--- src/rtl/security_pkg.sv ---
// rtl/security_pkg.sv - shared state encodings and default timing for the security alarm path
package security_pkg;

  // Monitor FSM encoding; benches compare state_o against these values directly
  typedef enum logic [1:0] {
    IDLE     = 2'd0,
    QUALIFY  = 2'd1,
    ALARM    = 2'd2,
    SILENCED = 2'd3
  } alarm_state_t;

  // Default consecutive al samples needed to qualify an alarm
  localparam int DEFAULT_DEBOUNCE = 3;

  // Default siren on-time in clk cycles
  localparam int DEFAULT_SIREN_CYCLES = 16;

  // Debounce counter width covers the full 1..15 DEBOUNCE range
  localparam int DEB_W = 4;

  // Siren timer width covers the full 1..255 SIREN_CYCLES range
  localparam int TIMER_W = 8;

endpackage

--- src/rtl/sat_counter.sv ---
// rtl/sat_counter.sv - saturating up-counter with synchronous clear
module sat_counter #(
  parameter int WIDTH = 8
) (
  input  logic             clk,
  input  logic             rst,
  input  logic             inc,
  input  logic             clr,
  output logic [WIDTH-1:0] q
);

  localparam logic [WIDTH-1:0] MAX_VAL = '1;

  // Clear beats a coincident increment; the count holds once all ones
  always_ff @(posedge clk or posedge rst) begin
    if (rst) begin
      q <= '0;
    end else if (clr) begin
      q <= '0;
    end else if (inc && (q != MAX_VAL)) begin
      q <= q + WIDTH'(1);
    end
  end

endmodule

--- src/rtl/alarm_monitor.sv ---
// rtl/alarm_monitor.sv - debounced alarm FSM with timed siren and qualified-alarm counter
module alarm_monitor
  import security_pkg::*;
#(
  parameter int DEBOUNCE     = DEFAULT_DEBOUNCE,
  parameter int SIREN_CYCLES = DEFAULT_SIREN_CYCLES,
  parameter int CNT_W        = 8
) (
  input  logic             clk,
  input  logic             rst,
  input  logic             al,
  input  logic             ack,
  input  logic             cnt_clr,
  output logic             siren,
  output logic             alarm_latched,
  output logic [CNT_W-1:0] alarm_count,
  output logic [1:0]       state_o
);

  // Debounce value seen on the edge that completes qualification
  localparam logic [DEB_W-1:0]   DEB_LAST   = DEB_W'(DEBOUNCE - 1);
  localparam logic [TIMER_W-1:0] TIMER_LOAD = TIMER_W'(SIREN_CYCLES);

  alarm_state_t        state;
  logic [DEB_W-1:0]    deb_cnt;
  logic [TIMER_W-1:0]  timer;
  logic                alarm_entry;

  // High on the edge where the FSM moves into ALARM; feeds the counter
  always_comb begin
    alarm_entry = 1'b0;
    if (al) begin
      if ((state == IDLE) && (DEBOUNCE == 1)) begin
        alarm_entry = 1'b1;
      end else if ((state == QUALIFY) && (deb_cnt == DEB_LAST)) begin
        alarm_entry = 1'b1;
      end
    end
  end

  // Main FSM: debounce, siren timing and latch, all outputs registered
  always_ff @(posedge clk or posedge rst) begin
    if (rst) begin
      state         <= IDLE;
      deb_cnt       <= '0;
      timer         <= '0;
      siren         <= 1'b0;
      alarm_latched <= 1'b0;
    end else begin
      case (state)
        IDLE: begin
          if (al) begin
            if (alarm_entry) begin
              state         <= ALARM;
              deb_cnt       <= '0;
              timer         <= TIMER_LOAD;
              siren         <= 1'b1;
              alarm_latched <= 1'b1;
            end else begin
              state   <= QUALIFY;
              deb_cnt <= DEB_W'(1);
            end
          end
        end

        QUALIFY: begin
          if (!al) begin
            state   <= IDLE;
            deb_cnt <= '0;
          end else if (alarm_entry) begin
            state         <= ALARM;
            deb_cnt       <= '0;
            timer         <= TIMER_LOAD;
            siren         <= 1'b1;
            alarm_latched <= 1'b1;
          end else begin
            deb_cnt <= deb_cnt + DEB_W'(1);
          end
        end

        ALARM: begin
          // Ack and expiry share one exit so a coincidence cannot double count
          if (ack || (timer == TIMER_W'(1))) begin
            state <= SILENCED;
            timer <= '0;
            siren <= 1'b0;
          end else begin
            timer <= timer - TIMER_W'(1);
          end
        end

        SILENCED: begin
          // Only a cleared input plus operator ack re-arms the monitor
          if (!al && ack) begin
            state         <= IDLE;
            alarm_latched <= 1'b0;
          end
        end

        default: begin
          state         <= IDLE;
          deb_cnt       <= '0;
          timer         <= '0;
          siren         <= 1'b0;
          alarm_latched <= 1'b0;
        end
      endcase
    end
  end

  assign state_o = state;

  sat_counter #(
    .WIDTH (CNT_W)
  ) u_alarm_count (
    .clk (clk),
    .rst (rst),
    .inc (alarm_entry),
    .clr (cnt_clr),
    .q   (alarm_count)
  );

endmodule

--- config.mk ---
export PLATFORM = ihp-sg13g2
export DESIGN_NAME = alarm_monitor
export DESIGN_NICKNAME = d
export VERILOG_FILES = /design/src/rtl/security_pkg.sv /design/src/rtl/sat_counter.sv /design/src/rtl/alarm_monitor.sv
export SDC_FILE = /design/constraint.sdc
export NUM_CORES = 1
export LEC_CHECK = 0
export ABC_AREA = 1
export BUFFER_PORTS_ARGS = -buffer_cell sg13g2_buf_2
export CAP_MARGIN = 20
export CORE_AREA = 30 30 93 96
export DETAILED_ROUTE_END_ITERATION = 10
export DIE_AREA = 0 0 123 126
export PLACE_DENSITY_LB_ADDON = 0.15
export SYNTH_ARGS = -nofsm -noshare
export SYNTH_HDL_FRONTEND = slang
export SYNTH_SLANG_ARGS = --single-unit
--- constraint.sdc ---
create_clock -name clk -period 3.29 [get_ports clk]
set_clock_uncertainty 0.2 [all_clocks]
set_input_delay 0.1645 -clock clk [delete_from_list [all_inputs] [get_ports clk]]
set_output_delay 0.1645 -clock clk [all_outputs]
set_load 0.1 [all_outputs]
==> impl_results.md, run 1 <==
- Run status: finished clean
- Crit. End Element: register
- Crit path kind: register to register
- Clock tree buffer depth: 2
- Startpoint Class: register
- Measured slew at the worst slew-check pin: 0.231 ns
- CP Capture Point: timer[7]
- Max-fanout violation count: 0
- Sum Neg Setup Slack: 0 ns
- Power per cell area: roughly 370 nW/µm²
- Via Count: 1117
- Yosys Warn Count: 1
- Gr ovfl total: 0
- Lkg Pwr: 100 nW
- WP data arrival: ~1.3 ns
- Post-Syn Area per Cell: approximately 14 µm²
- Initial antenna violation count: 0
- Post-route cell area: between 2000 and 3000 µm²
- Synth top area share: 0.506
- Total of fill cells in the finished design: 218
- CTS resizes: 0
- Fin. Hold Viols: 0
- WL Metal3: 1710 µm
- Core area: 4010 µm²
- Skew-Pair Late Insertion Delay: approximately 0.21 ns
- Via density: between 5 and 6
- DRT Pass-1 Iters: 4
- Placer Congestion: about 0.49
- DIE HEIGHT: 126 µm
- Pwr Total: 0.961 mW
- Placed inst area: 2490 µm²
- Setup violations, final: 0
- Routed len/inst: 21.3 µm
- First-pass GRT wire length: 6570 µm
- Iter 0 DRT Violations: 54
- Setup slack, reg-to-reg: 1.89 ns
- Final WL: 4050 µm
- Synth Flop Type: dfrbpq_1
- Crit path buf inv count: 2
- Dominant cell type by area after synthesis: dfrbpq_1
- Starting Density: 0.579
- Row Count: 17
- Unique masters post-synth: 22
- Synthesized netlist cell count: 164
- Total of max-cap violations: 0
- Clock Sinks: 24
- I/O Pins: 17
- Peak VDD IR: 3110 µV
- Die width: 123 µm
- Synth Register Bits: 24
- Worst R2R End: timer[7]
- Slowest stage cell, crit path: dfrbpq_1
- Unrepaired setup endpoints after global routing: false
- Fin util: 0.640
- CP max FO: 7
- Tap cells: 0
- Max-Slew Margin vs Limit: 0.908
- Pins Over Slew Limit: 0
- Seq/Total Area, Yosys: 0.506
- Maximum number of pins on one net before global-route repair: 9
- Slowest stage delay, CP: 0.25 ns
- CP Launch Point: state_o[1]
- Antenna fix cells: 0
- GRT Total Usage: 0.0375
- Worst path cell trace: inv_4 > nand2_2 > nor2_2 > nor2b_2 > nor2_2 > inv_4 > nand2_1 > xnor2_1 > nor2_1
- Share of cells above drive strength 1: 0.163
- Crit share post-route: 0.426
- Critical path depth: 9
- Worst-path clk slew: 0.07 ns
- Mapped Area: approximately 2300 µm²
- WL Metal2: 2270 µm
- CTS Root Cell: buf_2
- Full die area: 15500 µm²
- Commonest cells post-synth: nand2_1, inv_1, dfrbpq_1
- Type of the tightest min-delay check: input pin to async pin
- WL Metal4: 77 µm
- CTS Buf Count: 5
- H-Tree Depth: 2
- Antenna viol nets, final: 0
- Most common cell in the netlist: nand2_1
- CP Data Required Time: 3.18 ns
- NumNets Final: 197
- P&R area growth vs syn: 10.5%
- Tmin final: 1.40 ns
- Syn Nets: 169
- Maximum clock rate: 0.713 GHz
- Reg2Reg Depth: 9
- Vias in the first global route: approximately 1100
- TritonCTS clock tree: built
- Post-DP HPWL: roughly 3200 µm
- Drc violations: 0
- Worst r2r src: state_o[1]
- Buffers added on ports: 16
- Crit path max-delay family: simple AND/OR/NAND/NOR gates
- Largest cells by area after synthesis: dfrbpq_1, nand2_1, inv_1, nor2_1, a21oi_1
==> final cells by class <==
cell class / count / area, µm² / share of cell area
repair buffers: 22 / 207 / 0.0806
clock buffers: 5 / 45.4 / 0.0177
multi-input cells: 111 / 974 / 0.380
flip-flops and latches: 24 / 1180 / 0.458
inverters: 28 / 165 / 0.0643
==> cell usage in the layout (no fill, tap or decap), drive strengths merged <==
master / netlist / routed
a21oi: 14 / 14
a22oi: 1 / 1
buf: 1 / 25
dfrbpq: 24 / 24
dlygate4sd3: 0 / 2
inv: 28 / 28
nand2: 31 / 31
nand2b: 2 / 2
nand3: 13 / 13
nand4: 3 / 3
nor2: 20 / 20
nor2b: 3 / 3
nor3: 11 / 11
nor4: 1 / 1
o21ai: 8 / 8
xnor2: 3 / 3
xor2: 1 / 1
==> timing repair <==
action	CTS	global route
setup buffers	0	0
hold endpoints to repair	3	0
hold buffers	2	0
==> logic make-up (layout without fill, tap and decap cells) <==
family,count (synthesis),after routing,synth area share
flops,24,24,0.506
xor+xnor,4,4,0.0250
simple gates,84,84,0.304
buf+inv,29,55,0.0742
compound gates,23,23,0.0906
==> metal layers <==
| metal | part of all wire | vias up | global-route usage |
|---|---|---|---|
| Metal5 | 0 | - | 0 |
| Metal4 | 0.019 | 0 | 0.000598 |
| Metal3 | 0.42 | 16 | 0.0579 |
| Metal2 | 0.56 | 501 | 0.0965 |
| Metal1 | - | 600 | - |
==> worst min-delay path by stage <==
| stage | start | to |
|---|---|---|
| after floorplan | timer[3] | timer[3] |
| after global placement | timer[3] | timer[3] |
| after detailed placement | siren | siren |
| after CTS | rst | deb_cnt[2] |
| after global routing | rst | timer[0] |
| final | rst | timer[0] |
==> state kept, by name (all words and copies together) (netlist names) <==
| register | cells |
|---|---|
| state_o | 2 |
| u_alarm_count.q | 8 |
| siren | 1 |
| alarm_latched | 1 |
| timer | 8 |
| deb_cnt | 4 |
==> stage by stage <==
| step | hold WS [ns] | cells | setup slack (ns) |
|---|---|---|---|
| 6_report | 0.0432 | 190 | 1.89 |
| 5_1_grt | 0.0362 | 190 | 1.76 |
| 2_1_floorplan | 0.0679 | 164 | 1.70 |
| 4_1_cts | 0.0437 | 190 | 1.88 |
| 3_3_place_gp | 0.0861 | 183 | 1.95 |
| 3_5_place_dp | 0.0947 | 183 | 1.90 |
==> worst reg2reg max path: stages (launching register included) <==
cell      delay [ns]
dfrbpq_1        0.25
inv_4           0.05
nand2_2         0.05
nor2_2          0.10
nor2b_2         0.20
nor2_2          0.13
inv_4           0.05
nand2_1         0.08
xnor2_1         0.11
nor2_1          0.06
==> report_power, final <==
part	internal, mW	total, mW	switching (mW)
registers	0.503	0.540	0.0377
clock network	0.0304	0.0892	0.0587
logic	0.101	0.331	0.230
Note: power is estimated with default switching activity, not from simulation.
==> run 2: changes to the inputs <==
- ABC_AREA: 1 -> 0
- CORE_AREA: 30 30 93 96 -> not set
- CORE_MARGIN: not set -> 30
- CORE_UTILIZATION: not set -> 57
- DIE_AREA: 0 0 123 126 -> not set
- clock period: 3.29 -> 1.3 ns (I/O delays scaled with it)
==> run 2 against run 1 <==
Against the previous run: the run now ends with hold timing unresolved; final cell count rose by 1.6%; clock-buffer cell count rose by 3; non-clock buffer count rose by 13; fmax rose by 11%; die area rose by 1.6%; combinational power rose by 44%; critical endpoint is now u_alarm_count.q[2]; highest routed layer is now Metal5.
==> impl_results.md, run 2 <==
- Crit path buf inv count: 1
- WL Metal3: 1950 µm
- Starting Density: 0.587
- Drc violations: 0
- Max Used Layer: Metal5
- CP Capture Point: u_alarm_count.q[2]
- Maximum clock rate: 0.794 GHz
- H-Tree Depth: 2
- DRT Pass-1 Iters: 4
- I/O Pins: 17
- Synthesized netlist cell count: 156
- Worst-path clk slew: 0.07 ns
- Row Count: 17
- Power per cell area: 697 nW/µm²
- Gr ovfl total: 0
- Antenna fix cells: 0
- Max-fanout violation count: 0
- TritonCTS clock tree: built
- Tmin final: 1.26 ns
- Syn Nets: approximately 160
- CP max FO: 5
- WL Metal4: 179 µm
- Failing checks: hold timing
- Clock tree buffer depth: 2
- P&R area growth vs syn: 16.1%
- Buffers added on ports: 16
- Total of max-cap violations: 0
- Synth Register Bits: 24
- Placer Congestion: 0.511
- Die width: between 100 and 150 µm
- Type of the tightest min-delay check: input pin to register
- First-pass GRT wire length: 7200 µm
- Pins Over Slew Limit: 0
- NumNets Final: slightly below 200
- Tap cells: 0
- Skew-Pair Late Insertion Delay: 0.20 ns
- Crit path max-delay family: simple AND/OR/NAND/NOR gates
- Crit path kind: register to register
- Final hold slack: -0.00396 ns
- Fin. Hold Viols: 2
- Via Count: roughly 1200
- Post-route cell area: 2840 µm²
- Peak VDD IR: 4220 µV
- Share of cells above drive strength 1: 0.228
- GRT Total Usage: 0.0412
- Post-DP HPWL: ~3600 µm
- Crit share post-route: 0.968
- Post-Syn Area per Cell: around 16 µm²
- Largest cells by area after synthesis: dfrbpq_1, o21ai_1, nor2_1, nor3_1, a21oi_1
- CP Launch Point: deb_cnt[3]
- Lkg Pwr: 95.6 nW
- Clock Sinks: 24
- Mapped Area: between 2000 and 2500 µm²
- Via density: 6.45
- Antenna viol nets, final: 0
- Yosys Warn Count: 1
- Vias in the first global route: 1177
- Synth Flop Type: dfrbpq_1
- Startpoint Class: register
- Setup slack, reg-to-reg: 0.04 ns
- Final WL: ~4500 µm
- Synth top area share: 0.481
- Routed len/inst: about 23 µm
- Slowest stage cell, crit path: or3_2
- Measured slew at the worst slew-check pin: roughly 0.26 ns
- Core area: 4160 µm²
- CTS Buf Count: 5
- Unrepaired setup endpoints after global routing: true
- CTS Root Cell: buf_2
- Slowest stage delay, CP: 0.23 ns
- Initial antenna violation count: 0
- Full die area: around 16000 µm²
- Worst path cell trace: or2_1 > or3_2 > buf_4 > nor3_2 > mux2_1
- Worst R2R End: u_alarm_count.q[2]
- Worst r2r src: deb_cnt[3]
- Dominant cell type by area after synthesis: dfrbpq_1
- Seq/Total Area, Yosys: 0.481
- Sum Neg Setup Slack: 0 ns
- Crit. End Element: register
- Max-Slew Margin vs Limit: 0.896
- Pwr Total: 1.98 mW
- Setup violations, final: 0
- WP data arrival: 1.15 ns
- Top Registers: timer x8, u_alarm_count.q x8, deb_cnt x4
- Critical path depth: 5
- DIE HEIGHT: about 130 µm
- Most common cell in the netlist: dfrbpq_1
- Maximum number of pins on one net before global-route repair: 9
- Run status: complete, but fails checks
- Most frequent cells in the layout: buf_2, buf_1, o21ai_1
- WL Metal2: about 2400 µm
- Iter 0 DRT Violations: 120
- CTS Hold Buffers Added: 3
- CP Data Required Time: roughly 1.2 ns
- Fin util: 0.681
- Commonest non-fill, non-tap cell in the layout: buf_2
- Commonest cells post-synth: dfrbpq_1, nor2_1, o21ai_1
- Reg2Reg Depth: 5
- Placed inst area: 2680 µm²
- Unique masters post-synth: 30
[run 2: changes by cell type in the layout (fill, tap and decap cells not counted), sizes merged, moves of 5 or more]
cell,previous run,this run
nand2,31,9
nor2,20,15
nand3,13,7
inv,28,14
a21oi,14,9
o21ai,8,15
buf,25,40
[run 2: per-layer routing]
metal / up-vias / GRT usage
Metal5: - / 0
Metal1: 640 / -
Metal2: 560 / 0.106
Metal3: 43 / 0.0628
Metal4: 2 / 0.00117
[run 2: what timing repair did]
item	4_1_cts	5_1_grt
pin swaps	0	2
gates resized for setup	2	5
setup buffers	0	2
hold endpoints to repair	17	1
endpoints found under the setup margin	2	11
[run 2: logic make-up (layout without fill, tap and decap cells)]
| group | Yosys count | after routing | share of synthesized area |
|---|---|---|---|
| xor gates and xnor gates | 2 | 2 | 0.0119 |
| muxes | 4 | 4 | 0.0297 |
| DFF | 24 | 24 | 0.481 |
| buffers and inverters | 20 | 57 | 0.0601 |
| AOI/OAI and AO/OA | 33 | 33 | 0.134 |
| and+or+nand+nor | 73 | 73 | 0.284 |
[run 2: tightest hold or removal path: cells and delay by family]
family,cells,cell delay (ns)
simple gates,2,0.13
compound gates,1,0.07
buf+inv,2,0.10
[run 2: worst min-delay path by stage]
stage | start | end | slack (ns) | depth (start not counted)
after global placement | cnt_clr | u_alarm_count.q[0] | 0.05 | 2
after global routing | al | u_alarm_count.q[7] | -0.005 | 5
after CTS | al | u_alarm_count.q[0] | -0.009 | 5
after floorplan | al | state_o[1] | -0.04 | 2
final | al | timer[4] | -0.004 | 5
after detailed placement | cnt_clr | u_alarm_count.q[0] | 0.05 | 2
[run 2: area by class of cell]
type / instances / area, µm²
flip-flops and latches: 24 / 1200
fillers: 221 / 1330
inverters: 14 / 76.2
clock buffers: 8 / 67.1
multi-input cells: 112 / 1140
repair buffers: 35 / 357
[run 2: per-stage QoR]
stage | setup WS [ns] | std cells
after global placement | 0.0573 | 180
final | 0.0410 | 193
after floorplan | -0.0338 | 156
after detailed placement | -0.0105 | 180
after CTS | 0.00914 | 191
after global routing | 0.000674 | 193
[run 2: power breakdown]
group / total [mW] / switching, mW / internal (mW)
registers: 1.25 / 0.0730 / 1.17
logic: 0.477 / 0.297 / 0.179
clock network: 0.253 / 0.150 / 0.103
total: 1.98 / 0.521 / 1.46
==> run 3: changes to the inputs <==
- CORE_UTILIZATION: 57 -> 50
==> run 3 against run 2 <==
Against the previous run: the run now ends clean; final cell count up 1.0%; sequential power hardly changed; first-iteration DRC count decreased by 58%; hold slack better by 0.055 ns; critical path depth stayed put; register-to-register slack gained 0.03 ns.
==> impl_results.md, run 3 (same netlist as run 2, synthesis figures left out) <==
- Via Count: about 1200
- Total of fill cells in the finished design: 277
- Share of cells above drive strength 1: 0.200
- Placer Congestion: 0.465
- Multi-input gate area: 1140 µm²
- Measured slew at the worst slew-check pin: 0.256 ns
- First-pass GRT wire length: 7570 µm
- Pwr Total: 2.05 mW
- Drc violations: 0
- Die width: 130 µm
- Gr ovfl total: 0
- Post CTS Setup Buffer Count: 0
- GRT Total Usage: 0.0384
- Startpoint Class: register
- Routed len/inst: about 24 µm
- Via density: 6.25
- Row Count: 18
- Post-DP HPWL: 3530 µm
- Clock tree buffer depth: 2
- Layout Cells excl Fill: 195
- CP max FO: 7
- DRT Pass-1 Iters: 4
- Maximum clock rate: 0.812 GHz
- Full die area: 16900 µm²
- Starting Density: 0.516
- Worst R2R End: u_alarm_count.q[5]
- Fin util: 0.605
- Tmin final: 1.23 ns
- Lkg Pwr: 127 nW
- CTS Buf Count: 5
- WL Metal3: about 1900 µm
- H-Tree Depth: 2
- Fin. Hold Viols: 0
- Initial antenna violation count: 0
- Tap cells: 0
- Reg2Reg Depth: 5
- Most frequent cells in the layout: buf_1, buf_2, o21ai_1, dfrbpq_1
- Crit path kind: register to register
- Crit. End Element: register
- Setup slack, reg-to-reg: roughly 0.069 ns
- P&R area growth vs syn: 17.3%
- Reg area: 1190 µm²
- Final WL: 4670 µm
- Vias in the first global route: around 1200
- Maximum number of pins on one net before global-route repair: 9
- Skew-Pair Late Insertion Delay: 0.19 ns
- Power per cell area: 716 nW/µm²
- Core area: 4740 µm²
- WP data arrival: roughly 1.1 ns
- Antenna viol nets, final: 0
- Top Registers: timer x8, u_alarm_count.q x8, deb_cnt x4
- Worst-path clk slew: 0.05 ns
- Run status: finished clean
- CP Capture Point: u_alarm_count.q[5]
- Buffers added on ports: 16
- I/O Pins: 17
- Clock Sinks: 24
- WL Metal2: 2740 µm
- Commonest non-fill, non-tap cell in the layout: buf_1
- Type of the tightest min-delay check: input pin to register
- Total of max-cap violations: 0
- DIE HEIGHT: 130 µm
- Peak VDD IR: 4850 µV
- Max-fanout violation count: 0
- Placed insts: 182
- Iter 0 DRT Violations: 50
- CP Launch Point: state_o[1]
- CTS Root Cell: buf_4
- Pins Over Slew Limit: 0
- Max-Slew Margin vs Limit: 0.898
- Antenna fix cells: 0
- Worst r2r src: state_o[1]
- Setup violations, final: 0
- CP Data Required Time: 1.17 ns
- TritonCTS clock tree: built
- Crit share post-route: 0.947
- NumNets Final: 199
- WL Metal4: 41 µm
- Unrepaired setup endpoints after global routing: false
run 3: cell types whose count changed in the layout (fill, tap and decap cells not counted), sizes merged:
cell	previous run	this run
dlygate4sd3	3	5
run 3: worst min path at each step:
stage	startpoint	end	slack (ns)	cells past startpoint
6_report	al	timer[2]	0.05	5
5_1_grt	al	timer[2]	0.06	5
4_1_cts	al	timer[2]	0.05	5
3_5_place_dp	cnt_clr	u_alarm_count.q[6]	0.05	2
3_3_place_gp	cnt_clr	u_alarm_count.q[7]	0.04	2
2_1_floorplan	al	state_o[1]	-0.04	2
run 3: layout make-up:
type	instances	share of cell area
timing repair buffer	37	0.128
clock buffer	8	0.0329
sequential	24	0.416
inverter	14	0.0266
multi-input combinational	112	0.397
run 3: critical path, cell delays in order (launching register included):
cell and delay (ns):
dfrbpq_2 0.19, nand3b_1 0.15, or3_1 0.17, buf_4 0.10, nor3_1 0.13, mux2_1 0.19
run 3: per-layer routing:
layer / GRT usage / vias up / share of wire
Metal1: - / 643 / -
Metal2: 0.103 / 555 / 0.59
Metal3: 0.0558 / 21 / 0.40
Metal4: 0 / 0 / 0.0088
Metal5: 0 / - / 0
run 3: stage by stage:
step | setup TNS, ns | worst slack, ns | hold WS (ns) | instance area (µm²)
6_report | 0 | 0.0686 | 0.0513 | 2870
5_1_grt | 0 | 0.00291 | 0.0564 | 2870
4_1_cts | 0 | 0.0509 | 0.0484 | 2850
3_5_place_dp | 0 | 0.0688 | 0.0474 | 2670
3_3_place_gp | 0 | 0.0798 | 0.0396 | 2670
2_1_floorplan | -0.0621 | -0.0338 | -0.0405 | 2460
run 3: timing repair:
| item | 4_1_cts | 5_1_grt |
|---|---|---|
| hold buffers | 5 | 0 |
| gates resized for setup | 0 | 3 |
| endpoints found under the setup margin | 0 | 7 |
| endpoints found under the hold margin | 16 | 0 |
run 3: report_power, final:
group | total, mW | internal (mW) | switching [mW]
registers | 1.25 | 1.18 | 0.0719
logic | 0.478 | 0.180 | 0.299
clock network | 0.325 | 0.168 | 0.157
total | 2.05 | 1.53 | 0.528
